$ cat config.mk
export PLATFORM = ihp-sg13g2
export DESIGN_NAME = countdown_arbiter
export DESIGN_NICKNAME = d
export VERILOG_FILES = /design/src/rtl/countdown_arbiter.sv
export SDC_FILE = /design/constraint.sdc
export NUM_CORES = 1
export LEC_CHECK = 0
export BUFFER_PORTS_ARGS = -buffer_cell sg13g2_buf_2
export CORE_AREA = 18 18 81 84
export CTS_BUF_LIST = sg13g2_buf_4
export CTS_CLUSTER_DIAMETER = 40
export DETAILED_ROUTE_END_ITERATION = 8
export DIE_AREA = 0 0 99 102
export PLACE_DENSITY = 0.78
export SETUP_SLACK_MARGIN = 0.05
export SLEW_MARGIN = 40
export SYNTH_ARGS = -nofsm -noshare
export SYNTH_HDL_FRONTEND = slang
export SYNTH_SLANG_ARGS = --single-unit
$ cat constraint.sdc
create_clock -name clk -period 1.25 [get_ports clk]
set_clock_uncertainty 0.05 [all_clocks]
set_input_delay 0.25 -clock clk [delete_from_list [all_inputs] [get_ports clk]]
set_output_delay 0.25 -clock clk [all_outputs]
set_load 0.005 [all_outputs]
$ cat src/rtl/countdown_arbiter.sv
// countdown_arbiter: a single W-bit down-counter shared by up to N
// requesters. A round-robin arbiter picks the owner, the owner's start value
// is loaded, the counter runs to zero, and the owner gets a one-cycle done
// pulse. If the owner drops its request mid-count, the job is aborted.
// Every output comes straight from a flop.
module countdown_arbiter #(
    parameter int N = 4,
    parameter int W = 4
) (
    input  logic           clk,
    input  logic           rst_n,
    input  logic [N-1:0]   req,
    input  logic [N*W-1:0] value,
    output logic [N-1:0]   gnt,
    output logic           busy,
    output logic [W-1:0]   count,
    output logic [N-1:0]   done,
    output logic           abort
);

    localparam int IDX_W = (N > 1) ? $clog2(N) : 1;

    typedef enum logic [1:0] {
        S_IDLE  = 2'd0,
        S_COUNT = 2'd1,
        S_DONE  = 2'd2
    } state_t;

    state_t           state_q;
    state_t           state_d;

    logic [N-1:0]     gnt_q;
    logic [N-1:0]     gnt_d;
    logic [W-1:0]     count_q;
    logic [W-1:0]     count_d;
    logic [N-1:0]     done_q;
    logic [N-1:0]     done_d;
    logic             abort_q;
    logic             abort_d;
    logic [IDX_W-1:0] last_q;
    logic [IDX_W-1:0] last_d;

    logic [IDX_W-1:0] winner;
    logic             any_req;
    logic             owner_req;
    logic             arb_ok;

    // Saturating decrement: the counter floors at zero and never wraps.
    function automatic logic [W-1:0] sat_dec(input logic [W-1:0] v);
        logic [W-1:0] r;
        if (v == '0) begin
            r = '0;
        end else begin
            r = v - 1'b1;
        end
        return r;
    endfunction

    // Round-robin pick: first set request bit searching upward from prev+1,
    // wrapping around. Returns 0 when nothing is requested; the caller
    // qualifies the result with any_req.
    function automatic logic [IDX_W-1:0] rr_pick(input logic [N-1:0] r,
                                                 input logic [IDX_W-1:0] prev);
        logic [IDX_W-1:0] pick;
        logic             found;
        int               idx;
        pick  = '0;
        found = 1'b0;
        for (int k = 1; k <= N; k++) begin
            idx = (int'(prev) + k) % N;
            if (!found && r[idx]) begin
                pick  = IDX_W'(idx);
                found = 1'b1;
            end
        end
        return pick;
    endfunction

    // One-hot decode of a requester index.
    function automatic logic [N-1:0] onehot(input logic [IDX_W-1:0] idx);
        logic [N-1:0] r;
        r = '0;
        r[idx] = 1'b1;
        return r;
    endfunction

    // Start value of a requester, taken from the packed value bus.
    function automatic logic [W-1:0] start_value(input logic [N*W-1:0] vbus,
                                                 input logic [IDX_W-1:0] idx);
        return vbus[int'(idx)*W +: W];
    endfunction

    assign winner    = rr_pick(req, last_q);
    assign any_req   = |req;
    // The owner is always the most recent grantee.
    assign owner_req = req[last_q];
    // The cycle in which abort is pulsing acts as a one-cycle cool-down. The
    // next grant after an abort therefore lands two edges after the abort edge.
    assign arb_ok    = any_req && !abort_q;

    // State register.
    always_ff @(posedge clk) begin
        if (!rst_n) begin
            state_q <= S_IDLE;
        end else begin
            state_q <= state_d;
        end
    end

    // Next-state logic: requester-owner handshake and count completion.
    always_comb begin
        state_d = state_q;
        case (state_q)
            S_IDLE: begin
                if (arb_ok) begin
                    state_d = S_COUNT;
                end
            end
            S_COUNT: begin
                if (!owner_req) begin
                    state_d = S_IDLE;
                end else if (count_q == '0) begin
                    state_d = S_DONE;
                end
            end
            S_DONE: begin
                state_d = S_IDLE;
            end
            default: begin
                state_d = S_IDLE;
            end
        endcase
    end

    // Output logic: next values of the registered outputs and the fairness pointer.
    always_comb begin
        gnt_d   = gnt_q;
        count_d = count_q;
        done_d  = '0;
        abort_d = 1'b0;
        last_d  = last_q;
        case (state_q)
            S_IDLE: begin
                gnt_d = '0;
                if (arb_ok) begin
                    gnt_d   = onehot(winner);
                    count_d = start_value(value, winner);
                    last_d  = winner;
                end
            end
            S_COUNT: begin
                if (!owner_req) begin
                    abort_d = 1'b1;
                    gnt_d   = '0;
                    count_d = '0;
                end else if (count_q == '0) begin
                    done_d = onehot(last_q);
                    gnt_d  = '0;
                end else begin
                    count_d = sat_dec(count_q);
                end
            end
            S_DONE: begin
                gnt_d = '0;
            end
            default: begin
                gnt_d   = '0;
                count_d = '0;
            end
        endcase
    end

    // Output registers. Reset discards any in-flight job silently.
    always_ff @(posedge clk) begin
        if (!rst_n) begin
            gnt_q   <= '0;
            count_q <= '0;
            done_q  <= '0;
            abort_q <= 1'b0;
            last_q  <= IDX_W'(N - 1);
        end else begin
            gnt_q   <= gnt_d;
            count_q <= count_d;
            done_q  <= done_d;
            abort_q <= abort_d;
            last_q  <= last_d;
        end
    end

    assign gnt   = gnt_q;
    assign count = count_q;
    assign done  = done_q;
    assign abort = abort_q;
    assign busy  = (state_q != S_IDLE);

endmodule

$ cat ihp-sg13g2_excerpts/config.mk
# Some lines of ihp-sg13g2/config.mk
# A value set with ?= is a default, which the design's own settings replace.
export DONT_USE_CELLS += \
sg13g2_lgcp_1 \
sg13g2_sighold \
sg13g2_slgcp_1 \
sg13g2_dfrbp_2
export IO_PLACER_V ?= Metal2
export IO_PLACER_H ?= Metal3
export CORE_MARGIN ?= 17.5
export PLACE_DENSITY ?= 0.65
export MIN_ROUTING_LAYER    ?= Metal2
export MAX_ROUTING_LAYER    ?= Metal5
$ cat ihp-sg13g2_excerpts/tech.lef
# Some lines of ihp-sg13g2/lef/sg13g2_tech.lef
LAYER Metal1
  TYPE ROUTING ;
  DIRECTION HORIZONTAL ;
  PITCH 0.42 ;
  WIDTH 0.16 ;
END Metal1
LAYER Metal2
  TYPE ROUTING ;
  DIRECTION VERTICAL ;
  PITCH 0.48 ;
  WIDTH 0.20 ;
END Metal2
LAYER Metal3
  TYPE ROUTING ;
  DIRECTION HORIZONTAL ;
  PITCH 0.42 ;
  WIDTH 0.20 ;
END Metal3
LAYER Metal4
  TYPE ROUTING ;
  DIRECTION VERTICAL ;
  PITCH 0.48 ;
  WIDTH 0.20 ;
END Metal4
LAYER Metal5
  TYPE ROUTING ;
  DIRECTION HORIZONTAL ;
  PITCH 0.42 ;
  WIDTH 0.20 ;
END Metal5
# Some lines of ihp-sg13g2/lef/sg13g2_stdcell.lef
SITE CoreSite
  CLASS CORE ;
  SIZE 0.48 BY 3.78 ;
END CoreSite
$ cat ihp-sg13g2_excerpts/setRC.tcl
# Some lines of ihp-sg13g2/setRC.tcl
# Resistance in kohm and capacitance in pF, per um of wire. Final timing uses extracted values instead.
set_layer_rc -layer Metal2 -resistance 2.53519E-03 -capacitance 1.69121E-04
set_layer_rc -layer Metal3 -resistance 1.54329E-03 -capacitance 1.82832E-04
set_layer_rc -layer Metal4 -resistance 6.31424E-04 -capacitance 1.66454E-04
set_layer_rc -layer Metal5 -resistance 6.84051E-04 -capacitance 8.57431E-05
set_wire_rc -signal -resistance 2.07259E-03 -capacitance 1.73072E-04
set_wire_rc -clock -resistance 2.48603E-03 -capacitance 1.44812E-04
$ cat ihp-sg13g2_excerpts/cells.lib
/* Parts of the Liberty data used for synthesis and timing (excerpt, values as in the source). It
   holds, for a selection of cell families, the type with the most total area after synthesis of the
   first run. It also covers part of the worst setup path after layout of the first run. Delay
   tables are given for some arcs of that path, cut to the rows and columns near its slews and
   loads. Of an arc's conditions, only those that set its delay on the path are kept. Everything
   else is left out. */
/* ihp-sg13g2/lib/sg13g2_stdcell_typ_1p20V_25C.lib */
library (sg13g2_stdcell_typ_1p20V_25C) {
  delay_model : table_lookup;
  capacitive_load_unit (1,pf);
  leakage_power_unit : "1pW";
  time_unit : "1ns";
  voltage_unit : "1V";
  nom_temperature : 25;
  nom_voltage : 1.2;
  operating_conditions (sg13g2_stdcell_typ_1p20V_25C) {
    process : 1;
    temperature : 25;
    voltage : 1.2;
  }
  lu_table_template (TIMING_DELAY_7x7ds1) {
    variable_1 : input_net_transition;
    variable_2 : total_output_net_capacitance;
  }
  cell (sg13g2_a221oi_1) {
    area : 14.5152;
    pin (Y) {
      direction : "output";
      function : "!((A1*A2)+(B1*B2)+C1)";
      timing () {
        related_pin : "B2";
        timing_sense : negative_unate;
        timing_type : combinational;
        when : "(A1 * !A2 * B1 * !C1)";
        cell_rise (TIMING_DELAY_7x7ds1) {
          index_1 ("0.0186, 0.0966, 0.174");
          index_2 ("0.001, 0.0234");
          values ( \
            "0.107336, 0.3069", \
            "0.136267, 0.33759", \
            "0.157489, 0.364341" \
          );
        }
      }
    }
    pin (A1) {
      direction : "input";
      capacitance : 0.00296655;
    }
    pin (A2) {
      direction : "input";
      capacitance : 0.00300247;
    }
    pin (B1) {
      direction : "input";
      capacitance : 0.00292453;
    }
    pin (B2) {
      direction : "input";
      capacitance : 0.00302059;
    }
    pin (C1) {
      direction : "input";
      capacitance : 0.0028559;
    }
  }
  cell (sg13g2_a22oi_1) {
    area : 10.8486;
    cell_leakage_power : 138.865;
    pin (Y) {
      direction : "output";
      function : "!((A1*A2)+(B1*B2))";
    }
    pin (A1) {
      direction : "input";
      capacitance : 0.00310361;
    }
    pin (A2) {
      direction : "input";
      capacitance : 0.00309569;
    }
    pin (B1) {
      direction : "input";
      capacitance : 0.00303787;
    }
    pin (B2) {
      direction : "input";
      capacitance : 0.00301539;
    }
  }
  cell (sg13g2_buf_2) {
    area : 9.072;
    pin (X) {
      direction : "output";
      function : "A";
      timing () {
        related_pin : "A";
        timing_sense : positive_unate;
        timing_type : combinational;
        cell_rise (TIMING_DELAY_7x7ds1) {
          index_1 ("0.0186, 0.0966, 0.174, 0.3294");
          index_2 ("0.001, 0.0468");
          values ( \
            "0.0560683, 0.126202", \
            "0.0935084, 0.164723", \
            "0.117733, 0.190429", \
            "0.152792, 0.229717" \
          );
        }
      }
    }
    pin (A) {
      direction : "input";
      capacitance : 0.00261926;
    }
  }
  cell (sg13g2_dfrbpq_1) {
    area : 48.9888;
    cell_leakage_power : 510.516;
    pin (Q) {
      direction : "output";
      function : "IQ";
    }
    pin (CLK) {
      direction : "input";
      capacitance : 0.00276968;
    }
    pin (D) {
      direction : "input";
      capacitance : 0.00141962;
    }
    pin (RESET_B) {
      direction : "input";
      capacitance : 0.00508666;
    }
    ff (IQ,IQN) {
      clear : "RESET_B'";
      clocked_on : "CLK";
      next_state : "D";
    }
  }
  cell (sg13g2_dfrbpq_2) {
    area : 50.8032;
    pin (Q) {
      direction : "output";
      function : "IQ";
      timing () {
        related_pin : "CLK";
        timing_sense : non_unate;
        timing_type : rising_edge;
        cell_rise (TIMING_DELAY_7x7ds1) {
          index_1 ("0.0186, 0.0966, 0.174");
          index_2 ("0.001, 0.0468, 0.078");
          values ( \
            "0.167479, 0.239245, 0.282804", \
            "0.205028, 0.276785, 0.320311", \
            "0.230715, 0.302456, 0.345941" \
          );
        }
      }
    }
    pin (CLK) {
      direction : "input";
      capacitance : 0.00277906;
    }
    pin (D) {
      direction : "input";
      capacitance : 0.00142328;
    }
    pin (RESET_B) {
      direction : "input";
      capacitance : 0.00513072;
    }
    ff (IQ,IQN) {
      clear : "RESET_B'";
      clocked_on : "CLK";
      next_state : "D";
    }
  }
  cell (sg13g2_mux4_1) {
    area : 38.1024;
    cell_leakage_power : 464.975;
    pin (X) {
      direction : "output";
      function : "(A0*(!S0*!S1))+(A1*(S0*!S1))+(A2*(!S0*S1))+(A3*(S0*S1))";
      timing () {
        related_pin : "S1";
        timing_sense : negative_unate;
        timing_type : combinational;
        when : "(A0 * !A2 * !S0)";
        cell_fall (TIMING_DELAY_7x7ds1) {
          index_1 ("0.0186, 0.0966");
          index_2 ("0.001, 0.0234");
          values ( \
            "0.10757, 0.187725", \
            "0.14176, 0.220658" \
          );
        }
      }
    }
    pin (A0) {
      direction : "input";
      capacitance : 0.0027824;
    }
    pin (A1) {
      direction : "input";
      capacitance : 0.00275974;
    }
    pin (A2) {
      direction : "input";
      capacitance : 0.00278105;
    }
    pin (A3) {
      direction : "input";
      capacitance : 0.00284281;
    }
    pin (S0) {
      direction : "input";
      capacitance : 0.00824878;
    }
    pin (S1) {
      direction : "input";
      capacitance : 0.00501805;
    }
  }
  cell (sg13g2_nand3_1) {
    area : 9.072;
    pin (Y) {
      direction : "output";
      function : "!(A*B*C)";
      timing () {
        related_pin : "A";
        timing_sense : negative_unate;
        timing_type : combinational;
        cell_fall (TIMING_DELAY_7x7ds1) {
          index_1 ("0.0186, 0.0966");
          index_2 ("0.001, 0.0234");
          values ( \
            "0.0439296, 0.180243", \
            "0.0694206, 0.217081" \
          );
        }
      }
    }
    pin (A) {
      direction : "input";
      capacitance : 0.00287977;
    }
    pin (B) {
      direction : "input";
      capacitance : 0.00300949;
    }
    pin (C) {
      direction : "input";
      capacitance : 0.00297917;
    }
  }
  cell (sg13g2_nor2_1) {
    area : 7.2576;
    pin (Y) {
      direction : "output";
      function : "!(A+B)";
      timing () {
        related_pin : "A";
        timing_sense : negative_unate;
        timing_type : combinational;
        cell_fall (TIMING_DELAY_7x7ds1) {
          index_1 ("0.0186, 0.0966, 0.174");
          index_2 ("0.001, 0.0234");
          values ( \
            "0.025147, 0.0766595", \
            "0.0514367, 0.123247", \
            "0.0665129, 0.158645" \
          );
        }
      }
    }
    pin (A) {
      direction : "input";
      capacitance : 0.00304068;
    }
    pin (B) {
      direction : "input";
      capacitance : 0.00291906;
    }
  }
  cell (sg13g2_nor2b_1) {
    area : 9.072;
    cell_leakage_power : 130.258;
    pin (Y) {
      direction : "output";
      function : "!(A+!B_N)";
    }
    pin (A) {
      direction : "input";
      capacitance : 0.00292348;
    }
    pin (B_N) {
      direction : "input";
      capacitance : 0.00226593;
    }
  }
  cell (sg13g2_o21ai_1) {
    area : 9.072;
    cell_leakage_power : 126.64;
    pin (Y) {
      direction : "output";
      function : "!((A1+A2)*B1)";
      timing () {
        related_pin : "B1";
        timing_sense : negative_unate;
        timing_type : combinational;
        when : "(!A1 * A2)";
        cell_rise (TIMING_DELAY_7x7ds1) {
          index_1 ("0.0186, 0.0966, 0.174");
          index_2 ("0.001, 0.0234, 0.039");
          values ( \
            "0.0262113, 0.103863, 0.156151", \
            "0.049992, 0.147256, 0.200681", \
            "0.0625123, 0.18345, 0.241251" \
          );
        }
      }
    }
    pin (A1) {
      direction : "input";
      capacitance : 0.00337155;
    }
    pin (A2) {
      direction : "input";
      capacitance : 0.0033406;
    }
    pin (B1) {
      direction : "input";
      capacitance : 0.00320963;
    }
  }
}
# Cells and area after synthesis of the first run, for the excerpt's cell types
[synth_cells_by_type] cell_type="dfrbpq_1" count=17 total_area_um2=832.8
[synth_cells_by_type] cell_type="mux4_1" count=4 total_area_um2=152.4
[synth_cells_by_type] cell_type="nor2b_1" count=10 total_area_um2=90.7
[synth_cells_by_type] cell_type="o21ai_1" count=10 total_area_um2=90.7
[synth_cells_by_type] cell_type="nor2_1" count=9 total_area_um2=65.3
[synth_cells_by_type] cell_type="a22oi_1" count=6 total_area_um2=65.1
[synth_cells_by_type] cell_type="a221oi_1" count=3 total_area_um2=43.5
[synth_cells_by_type] cell_type="nand3_1" count=4 total_area_um2=36.3
[synth_cells_by_type] cell_type="other types (17)" count=37 total_area_um2=370.1
[synth_cells_by_type] cell_type="all cells" count=100 total_area_um2=1747.0

# Worst setup path after layout of the first run, arc by arc
# With extracted wires. A load is pins plus wire; the timer also models wire resistance, so a delay can differ from the table's value at that load.
[layout_launch] kind="flip-flop to flip-flop" launch_clock_arrival_ns=0.1816
[layout_path_arcs] cell_type="dfrbpq_2" arc="CLK->Q" edge_in_out="rise->rise" input_wire_delay_ns=0.0000 in_slew_ns=0.0418 fanout=5 output_load_pF=0.0233 arc_delay_ns=0.2134
[layout_path_arcs] cell_type="buf_2" arc="A->X" edge_in_out="rise->rise" input_wire_delay_ns=0.0002 in_slew_ns=0.0591 fanout=2 output_load_pF=0.0084 arc_delay_ns=0.0870
[layout_path_arcs] cell_type="a21o_1" arc="A1->X" edge_in_out="rise->rise" input_wire_delay_ns=0.0001 in_slew_ns=0.0301 fanout=1 output_load_pF=0.0072 arc_delay_ns=0.1057
[layout_path_arcs] cell_type="nand3_1" arc="A->Y" edge_in_out="rise->fall" input_wire_delay_ns=0.0001 in_slew_ns=0.0431 fanout=1 output_load_pF=0.0050 arc_delay_ns=0.0772
[layout_path_arcs] cell_type="o21ai_1" arc="B1->Y" edge_in_out="fall->rise" input_wire_delay_ns=0.0000 in_slew_ns=0.0675 fanout=2 output_load_pF=0.0196 arc_delay_ns=0.1156
[layout_path_arcs] cell_type="buf_2" arc="A->X" edge_in_out="rise->rise" input_wire_delay_ns=0.0003 in_slew_ns=0.2201 fanout=5 output_load_pF=0.0283 arc_delay_ns=0.1721
[layout_path_arcs] cell_type="mux4_1" arc="S1->X" edge_in_out="rise->fall" input_wire_delay_ns=0.0002 in_slew_ns=0.0718 fanout=1 output_load_pF=0.0047 arc_delay_ns=0.1439
[layout_path_arcs] cell_type="a221oi_1" arc="B2->Y" edge_in_out="fall->rise" input_wire_delay_ns=0.0000 in_slew_ns=0.0426 fanout=1 output_load_pF=0.0042 arc_delay_ns=0.1444
[layout_path_arcs] cell_type="nor2_1" arc="A->Y" edge_in_out="rise->fall" input_wire_delay_ns=0.0000 in_slew_ns=0.1222 fanout=1 output_load_pF=0.0039 arc_delay_ns=0.0665
[layout_capture] arrival_time_ns=1.3084 required_time_ns=1.2633 path_slack_ns=-0.0451

==> flow_summary.yaml, run 1 <==
yosys:
  yosysUniqueCellTypes: 25
  yosysSeqAreaShare_pct: 47.7
  syn_area_per_cell_um2: 17.5
  synthTopCellsByArea: "dfrbpq_1 48%, mux4_1 8.7%, nor2b_1 5.2%"
  syn-cell-area_um2: 1750
  yosysWarningCount: 1
  netlist_instances: 100
  synth_top_area_cell: "dfrbpq_1"
  ys_ff_latch: 17
  synth.top_cell.area_share_pct: 47.7
placed_design:
  placed_area_um2: 2320
  dp_cells: 170
  dp_slack_ps: -110
  dpl.hpwl_um: 3240
  port_buffers: 35
  place_congestion: 0.482
timing:
  fanout_violations: 0
  finalMaxSlewViolations: 0
  setup_slack_ps: -45.1
  tightest_slew_ps: 220
  setup_viol: 6
  fin_crit_sh_pct: 104
  finalHoldViolations: 0
  min_period_ps: 1300
  max_slew_margin_pct: 91.2
  rsz0062_at_grt: "true"
  timing.fmax_mhz: 772
route:
  wl_per_cell_um: 21.6
  drtAntennaViolNets: 0
  wirelength_um: 4150
  drt-initial-drc-count: 102
  first_pass_iters: 4
  vias: 1065
  route.detailed.drc: 0
  via_per_inst: 5.55
worst_setup_path:
  critPathBufInv: 2
  ff2ff_path_depth: 8
  required_ps: 1260
  criticalPathCategory: "flop to flop"
  slowest_delay_ps: 210
  r2r-end: "count[1]$_SDFFE_PN0P_"
  startpoint: "last_q[1]$_SDFFE_PN1P_"
  worstPathMaxFanout: 5
  path_cells: "buf_2, a21o_1, nand3_1, o21ai_1, buf_2, mux4_1, a221oi_1, nor2_1"
  cp.arrival_ps: 1310
  reg2reg_slack_ps: -50
  cp_top_family: "compound AO/OA/AOI/OAI gates"
  critPathMostFrequentCell: "buf_2"
  worstReg2RegStart: "last_q[1]$_SDFFE_PN1P_"
  critPathSlowestCell: "dfrbpq_2"
  critPathLaunchType: "flop"
  critPathCaptureType: "flop"
clocking:
  postCtsHoldBufs: 0
  clock_latency_ps: 180
  clockRootBuffer: "buf_4"
  cts_sinks: 17
  h-tree-depth: 2
  clk_path_buf_depth: 2
  path_clk_slew_ps: 40
  cts_buffers: 5
  cts_tree: "built"
flow_run:
  drv_cap: 0
cells_and_area:
  layout.nets: 213
  final_area_um2: 2560
  syn_to_final_growth_pct: 46.3
  final_cell_count_no_fill: 192
  drive_gt1_share_pct: 28.1
  n_antenna_cell: 0
  fillers: 207
grt:
  grt_pass1_vias: 1019
  grt_remaining_overflow: 0
  grtUsageTotal_pct: 5.84
  grt_max_degree: 8
  grt_pass1_wl_um: 6420
  antenna_found_initial: 0
power:
  power.density_nw_per_um2: 737
  leakagePower_nw: 106
  ir_worst_vdd_v: 0.00854
floorplanning:
  core_area_um2: 4010
  die_area_um2: 10100
  die_h_um: 102
  initial_utilization_pct: 43.6
  num_io_pins: 36
  placementRows: 17
  die_w_um: 99
  tap_cells: 0
min_path:
  hold_start: "rst_n"
  min_to: "abort$_SDFF_PN0_"
  hp-class: "primary input to flop"
  whs_path_depth: 3
run_status:
  violations: "setup timing"
  outcome: "complete, but fails checks"
layout make-up:
cell class                 count  area, um2  area share, %
sequential                    17        835           32.6
tie                           17        123           4.83
clock inverter                 3       16.3          0.639
timing repair buffer          72        630           24.6
clock buffer                   5       72.6           2.84
multi-input combinational     72        847           33.1
inverter                       6       32.7           1.28
worst register-to-register path, delay by kind of cell, from the launching register on:
| kind | cells | stage delay (ps) |
|---|---|---|
| AND/OR/NAND/NOR | 2 | 150 |
| flip-flops | 1 | 210 |
| AO/OA/AOI/OAI | 3 | 370 |
| buffers and inverters | 2 | 260 |
| multiplexers | 1 | 140 |
power breakdown:
part           total, mW  switching [mW]  internal [mW]
clock network      0.283           0.129          0.154
logic              0.683           0.317          0.366
registers          0.917          0.0546          0.863
worst max path at each step:
stage                                        to  slack [ps]  cells past startpoint
after global placement    count[3]$_SDFFE_PN0P_         -60                      9
after global routing      count[3]$_SDFFE_PN0P_        -100                      8
after CTS                 count[3]$_SDFFE_PN0P_         -30                      8
after floorplan           count[1]$_SDFFE_PN0P_          40                      8
final                     count[1]$_SDFFE_PN0P_         -50                      8
after detailed placement  count[3]$_SDFFE_PN0P_        -110                      9
state kept, by name (all words and copies together) (netlist names):
register / cells
count: 4
done: 4
gnt: 4
last_q: 2
state_q: 2
abort: 1
per-stage QoR:
stage          util [%]  total power, mW  TNS, ps  hold WS, ps
2_1_floorplan         -             1.31        0          240
3_3_place_gp       57.8             1.50     -209          248
3_5_place_dp       57.8             1.52     -361          263
4_1_cts            61.3             1.83    -27.8          216
5_1_grt            63.8             1.99     -573          228
6_report           63.8             1.88     -145          219
cell usage after synthesis (all sizes together):
master and instances:
dfrbpq 17, nor3 6, a21o 1, xor2 1, and2 1, tiehi 1
mux4 4, a221oi 3, nand2 3, mux2 3, o21ai 10, a21oi 3
buf 4, nor2b 10, inv 6, nor2 9, nand2b 4, nand3 4
nor4 1, xnor2 1, a22oi 6, nand3b 1, or2 1
logic make-up (layout without fill, tap and decap cells):
family | after synthesis | in the layout | synth area share [%]
compound gates | 23 | 23 | 13.7
xor+xnor | 2 | 2 | 1.66
buf+inv | 10 | 86 | 4.88
flops | 17 | 17 | 47.7
mux | 7 | 7 | 11.8
other cells | 1 | 17 | 0.415
simple gates | 40 | 40 | 19.8
timing repair:
item | in CTS | in global routing
setup endpoints to repair | 5 | 9
resized for setup | 3 | 7
pin swaps | 5 | 12
cloned | 0 | 0
setup buffers | 4 | 10
routing by layer:
layer | share of wire (%) | vias to the layer above | wire length, um | track usage, %
Metal1 | - | 544 | - | -
Metal5 | 0.58 | - | 24 | 0
Metal4 | 3.7 | 3 | 154 | 0
Metal2 | 60 | 480 | 2500 | 16.3
Metal3 | 35 | 38 | 1470 | 7.92
cells in the final DEF (no fill, tap or decap):
cell	n
a21o_1	1
xor2_1	1
dfrbpq_1	16
nor2_1	8
nand2_2	1
nand3_1	4
nand2b_1	4
buf_2	41
buf_8	2
or2_1	1
o21ai_1	10
a21oi_1	3
nor2b_2	1
tiehi	17
and2_1	1
nand3b_1	1
a221oi_1	3
xnor2_1	1
nor3_1	4
nor3_2	2
buf_1	29
nor4_1	1
dfrbpq_2	1
nand2_1	2
nor2b_1	9
nor2_2	1
mux2_1	3
inv_1	9
mux4_1	4
a22oi_1	6
buf_4	5
Power figures use the tool's default switching activity.
==> run 2: changes to the inputs <==
RECOVER_POWER = 25   (was not set)
==> run 2 against run 1 <==
- the run still ends with setup timing unresolved
- critical endpoint unchanged
- cell count stayed put
- worst setup slack lost 1.3 ps
- flip-flop and latch count stayed put
- combinational power hardly changed
- total power is essentially flat
- sequential share of layout area is 0.12 points higher
- highest routed layer unchanged
- global-route usage did not move
- sequential power about the same
- die area stayed put
- non-clock buffer count did not move
- routed wire length is 0.14% higher
- first-iteration DRC count fell by 8.8%
- largest cell class unchanged
==> flow_summary.yaml, run 2 (synthesis results as in run 1) <==
run_status:
  outcome: "complete, but fails checks"
  violations: "setup timing"
floorplanning:
  core_area_um2: 4010
  tap_cells: 0
  die_w_um: 99
  initial_utilization_pct: 43.6
  die_h_um: 102
  die_area_um2: 10100
  placementRows: 17
  num_io_pins: 36
grt:
  grt_remaining_overflow: 0
  grtUsageTotal_pct: 5.84
  antenna_found_initial: 0
  grt_max_degree: 8
  grt_pass1_wl_um: 6420
  grt_pass1_vias: 1019
power:
  power.density_nw_per_um2: 740
  finalPower_mw: 1.88
  power_frac_seq_pct: 48.7
  leakagePower_nw: 106
  combinationalPowerShare_pct: 36.2
  p_clk_share_pct: 15.1
  switching_share_pct: 26.7
  ir_worst_vdd_v: 0.00855
  p_int_mw: 1.38
  p_sw_uw: 503
timing:
  rsz0062_at_grt: "true"
  timing.fmax_mhz: 771
  setup_slack_ps: -46.4
  finalHoldViolations: 0
  setup_viol: 6
  final.setup.tns_ps: -154
  fanout_violations: 0
  min_period_ps: 1300
  holdWs_ps: 219
  tightest_slew_ps: 219
  max_slew_margin_pct: 91.2
  fin_crit_sh_pct: 104
  finalMaxSlewViolations: 0
route:
  via_per_inst: 5.59
  route.detailed.drc: 0
  drtAntennaViolNets: 0
  drt-initial-drc-count: 93
  vias: 1074
  first_pass_iters: 5
  wirelength_um: 4160
  wl_per_cell_um: 21.6
clocking:
  path_clk_slew_ps: 40
  clock_latency_ps: 180
  clockRootBuffer: "buf_4"
  clk_path_buf_depth: 2
  cts_sinks: 17
  h-tree-depth: 2
  cts_buffers: 5
  cts_tree: "built"
min_path:
  hp-class: "primary input to flop"
  min_to: "abort$_SDFF_PN0_"
  whs_path_depth: 3
  hold_start: "rst_n"
cells_and_area:
  fillers: 206
  final_area_um2: 2550
  layout_commonest_cell: "buf_2"
  layout.nets: 213
  seqCellArea_um2: 835
  mostFrequentLayoutCells: "36 x buf_2, 34 x buf_1, 17 x tiehi"
  multi_input_area_um2: 847
  n_antenna_cell: 0
  drive_gt1_share_pct: 25.5
  syn_to_final_growth_pct: 45.8
placed_design:
  dpl.hpwl_um: 3240
  placed_area_um2: 2320
  port_buffers: 35
  place_congestion: 0.482
worst_setup_path:
  ff2ff_path_depth: 8
  required_ps: 1260
  critPathCaptureType: "flop"
  cp.arrival_ps: 1310
  criticalPathCategory: "flop to flop"
  reg2reg_slack_ps: -50
  worstPathMaxFanout: 5
  worstReg2RegStart: "last_q[1]$_SDFFE_PN1P_"
  r2r-end: "count[1]$_SDFFE_PN0P_"
  critPathLaunchType: "flop"
flow_run:
  drv_cap: 0
run 2: worst max path at each step:
stage                                 startpoint                     to  slack, ps  cells after the start
after detailed placement                  req[3]  count[3]$_SDFFE_PN0P_       -110                      9
after global routing      last_q[1]$_SDFFE_PN1P_  count[3]$_SDFFE_PN0P_       -100                      8
after global placement                    req[3]  count[3]$_SDFFE_PN0P_        -60                      9
final                     last_q[1]$_SDFFE_PN1P_  count[1]$_SDFFE_PN0P_        -50                      8
after CTS                 last_q[1]$_SDFFE_PN1P_  count[3]$_SDFFE_PN0P_        -30                      8
after floorplan           last_q[1]$_SDFFE_PN1P_  count[1]$_SDFFE_PN0P_         40                      8
run 2: what timing repair did:
item | 4_1_cts | 5_1_grt
pin swaps | 5 | 12
resized for setup | 3 | 7
setup buffers | 4 | 10
endpoints found under the setup margin | 5 | 9
hold buffers | 0 | 0
run 2: stage by stage:
stage          setup slack [ps]  util, %  cells
2_1_floorplan              43.7        -    116
3_3_place_gp              -61.5     57.8    170
3_5_place_dp               -110     57.8    170
4_1_cts                   -27.8     61.3    182
5_1_grt                    -100     63.5    192
6_report                  -46.4     63.5    192
run 2: area by class of cell:
type / instances / share of cell area [%]
multi-input cells: 72 / 33.3
flip-flops and latches: 17 / 32.8
repair buffers: 72 / 24.4
tie cells: 17 / 4.84
clock buffers: 5 / 2.85
inverters: 6 / 1.28
clock inverters: 3 / 0.641
run 2: worst max-delay path, stage by stage, from the launching register on:
cell and delay (ps):
dfrbpq_2 210, buf_2 90, a21o_1 110, nand3_1 80, o21ai_1 120, buf_2 170, mux4_1 140, a221oi_1 140
nor2_1 70
run 2: layer usage:
layer / wire (um) / part of all wire [%] / GRT usage (%)
Metal2: 2500 / 60 / 16.3
Metal3: 1480 / 36 / 7.92
Metal4: 141 / 3.4 / 0
Metal5: 36 / 0.87 / 0
run 2: power by group through the flow:
stage | combinational, mW | sequential, mW | clock (mW)
after floorplan | 0.390 | 0.916 | 0
after global placement | 0.576 | 0.920 | 0
after detailed placement | 0.591 | 0.924 | 0
after CTS | 0.623 | 0.917 | 0.293
after global routing | 0.744 | 0.927 | 0.319
final | 0.683 | 0.917 | 0.284
==> run 3: changes to the inputs <==
ABC_AREA = 1   (was not set)
CORE_AREA = not set   (was 18 18 81 84)
CORE_UTILIZATION = 50   (was not set)
DIE_AREA = not set   (was 0 0 99 102)
PLACE_DENSITY = 0.82   (was 0.78)
==> run 3 against run 2 <==
- the flow still finishes with violations (setup timing)
- synthesized cell count up 79%
- die area up 4.1%
- non-clock buffer count up 7
- critical path depth up 6
- critical path type unchanged
- worst hold slack better by 31 ps
- flip-flop and latch count unchanged
- routed wire length up 23%
- design area up 27%
==> flow_summary.yaml, run 3 <==
worst_setup_path:
  critPathCaptureType: "flop"
  worstPathMaxFanout: 6
  critPathLaunchType: "flop"
  required_ps: 1280
  startpoint: "last_q[0]$_SDFFE_PN1P_"
  cp_top_family: "simple AND/OR/NAND/NOR gates"
  critPathBufInv: 2
  cp.depth: 14
  path_cells: "buf_8, xor2_1, nor2_2, nor2_2, a21oi_2, nand2_2, nand2_2, buf_8, nand3_1, nand2_1, nor2_2, nor2b_2, nor2b_2, nor2b_2"
  worstReg2RegStart: "last_q[0]$_SDFFE_PN1P_"
  criticalPathCategory: "flop to flop"
  slowest_delay_ps: 240
  critPathSlowestCell: "dfrbpq_2"
  cp.arrival_ps: 1520
  ff2ff_path_depth: 14
clocking:
  clockRootBuffer: "buf_4"
  cts_tree: "built"
  postCtsHoldBufs: 0
  path_clk_slew_ps: 40
  cts_sinks: 17
  clk_path_buf_depth: 2
  h-tree-depth: 2
  cts_buffers: 5
  clock_latency_ps: 190
route:
  route.detailed.drc: 0
  drt-initial-drc-count: 109
  first_pass_iters: 4
  wirelength_um: 5110
  wl_per_cell_um: 18.5
  drtAntennaViolNets: 0
  via_per_inst: 5.16
  vias: 1424
grt:
  antenna_found_initial: 0
  grt_pass1_vias: 1376
  grt_max_degree: 9
  grt_remaining_overflow: 0
  grt_pass1_wl_um: 7840
  grtUsageTotal_pct: 6.66
yosys:
  synth_top_area_cell: "dfrbpq_1"
  synth.top_cell.area_share_pct: 36.5
  yosysUniqueCellTypes: 26
  netlist_instances: 179
  synthTopCellsByArea: "dfrbpq_1 37%, nand2_1 12%, a21oi_1 7.6%"
  ys_ff_latch: 17
  synthFlopType: "dfrbpq_1"
  syn_area_per_cell_um2: 12.7
  syn-cell-area_um2: 2280
  synth_common_cells: "37 x nand2_1, 19 x a21oi_1, 19 x inv_1, 19 x nand3_1, 17 x dfrbpq_1"
  synthMostInstantiatedCell: "nand2_1"
  yosysWarningCount: 1
  yosysSeqAreaShare_pct: 36.5
timing:
  min_period_ps: 1490
  max_slew_margin_pct: 92.7
  setup_viol: 15
  tightest_slew_ps: 183
  fin_crit_sh_pct: 119
  rsz0062_at_grt: "true"
  finalMaxSlewViolations: 0
  fanout_violations: 0
  finalHoldViolations: 0
  timing.fmax_mhz: 670
  holdWs_ps: 250
  setup_slack_ps: -241
cells_and_area:
  drive_gt1_share_pct: 37.3
  n_antenna_cell: 0
  syn_to_final_growth_pct: 41.8
  mostFrequentLayoutCells: "39 x buf_2, 34 x buf_1, 27 x nand2_1"
  layout_commonest_cell: "buf_2"
  layout.nets: 297
  fin_util_pct: 74.9
  final_cell_count_no_fill: 276
floorplanning:
  placementRows: 17
  tap_cells: 0
  initial_utilization_pct: 52.8
  die_h_um: 103
  die_w_um: 103
  num_io_pins: 36
  die_area_um2: 10500
  core_area_um2: 4320
min_path:
  hold_start: "gnt[2]$_SDFFE_PN0P_"
  hp-class: "flop to flop"
  whs_path_depth: 2
placed_design:
  place_congestion: 0.556
  dp_cells: 258
  dpl.hpwl_um: 3700
  port_buffers: 35
run_status:
  outcome: "complete, but fails checks"
  violations: "setup timing"
flow_run:
  drv_cap: 0
[run 3: cell families (layout without fill, tap and decap cells)]
group / count (synthesis) / in the layout / synth area share [%]
AO/OA/AOI/OAI: 25 / 25 / 10.4
XOR/XNOR: 4 / 4 / 2.55
buffers and inverters: 26 / 107 / 10.3
flip-flops: 17 / 17 / 36.5
other: 1 / 17 / 0.318
AND/OR/NAND/NOR: 106 / 106 / 39.9
[run 3: metrics by stage]
| step | instance area [um2] | setup slack, ps | setup TNS [ps] |
|---|---|---|---|
| 3_3_place_gp | 2880 | -220 | -1250 |
| 6_report | 3240 | -241 | -1910 |
| 4_1_cts | 3080 | -182 | -969 |
| 3_5_place_dp | 2880 | -251 | -1550 |
| 2_1_floorplan | 2410 | 7.31 | 0 |
| 5_1_grt | 3240 | -356 | -3410 |
[run 3: path summary, 6_finish.rpt]
check	endpoint	slack (ps)
worst max-delay path	count[2]$_SDFFE_PN0P_	-240
worst min-delay path	gnt[2]$_SDFFE_PN0P_	250
worst max register to register	count[2]$_SDFFE_PN0P_	-240
worst min register to register	gnt[2]$_SDFFE_PN0P_	250
[run 3: layout make-up]
class | count | area, um2
tie | 17 | 123
clock inverter | 3 | 16.3
clock buffer | 5 | 72.6
sequential | 17 | 836
multi-input combinational | 135 | 1320
fill | 200 | 1080
inverter | 20 | 129
timing repair buffer | 79 | 742
[run 3: worst reg2reg max path: cells and delay by family (launching register included)]
kind	cells	stage delay, ps
XOR/XNOR	1	130
AND/OR/NAND/NOR	10	670
AO/OA/AOI/OAI	1	70
buffers and inverters	2	220
flip-flops	1	240
[run 3: layer usage]
metal	wire length (um)	vias up	part of all wire [%]	track usage, %
Metal1	-	763	-	-
Metal4	238	0	4.7	0
Metal2	2620	614	51	16.9
Metal5	0	-	0	0
Metal3	2250	47	44	10.6
[run 3: repair_timing]
item | 4_1_cts | 5_1_grt
hold endpoints to repair | 0 | 0
setup endpoints to repair | 13 | 16
pin swaps | 11 | 18
setup buffers | 5 | 7
gates resized for setup | 15 | 31
Power of run 3 is left out: the tool's default activity adds up to more than one toggle a clock period on the data nets, which glitch-free logic cannot reach.
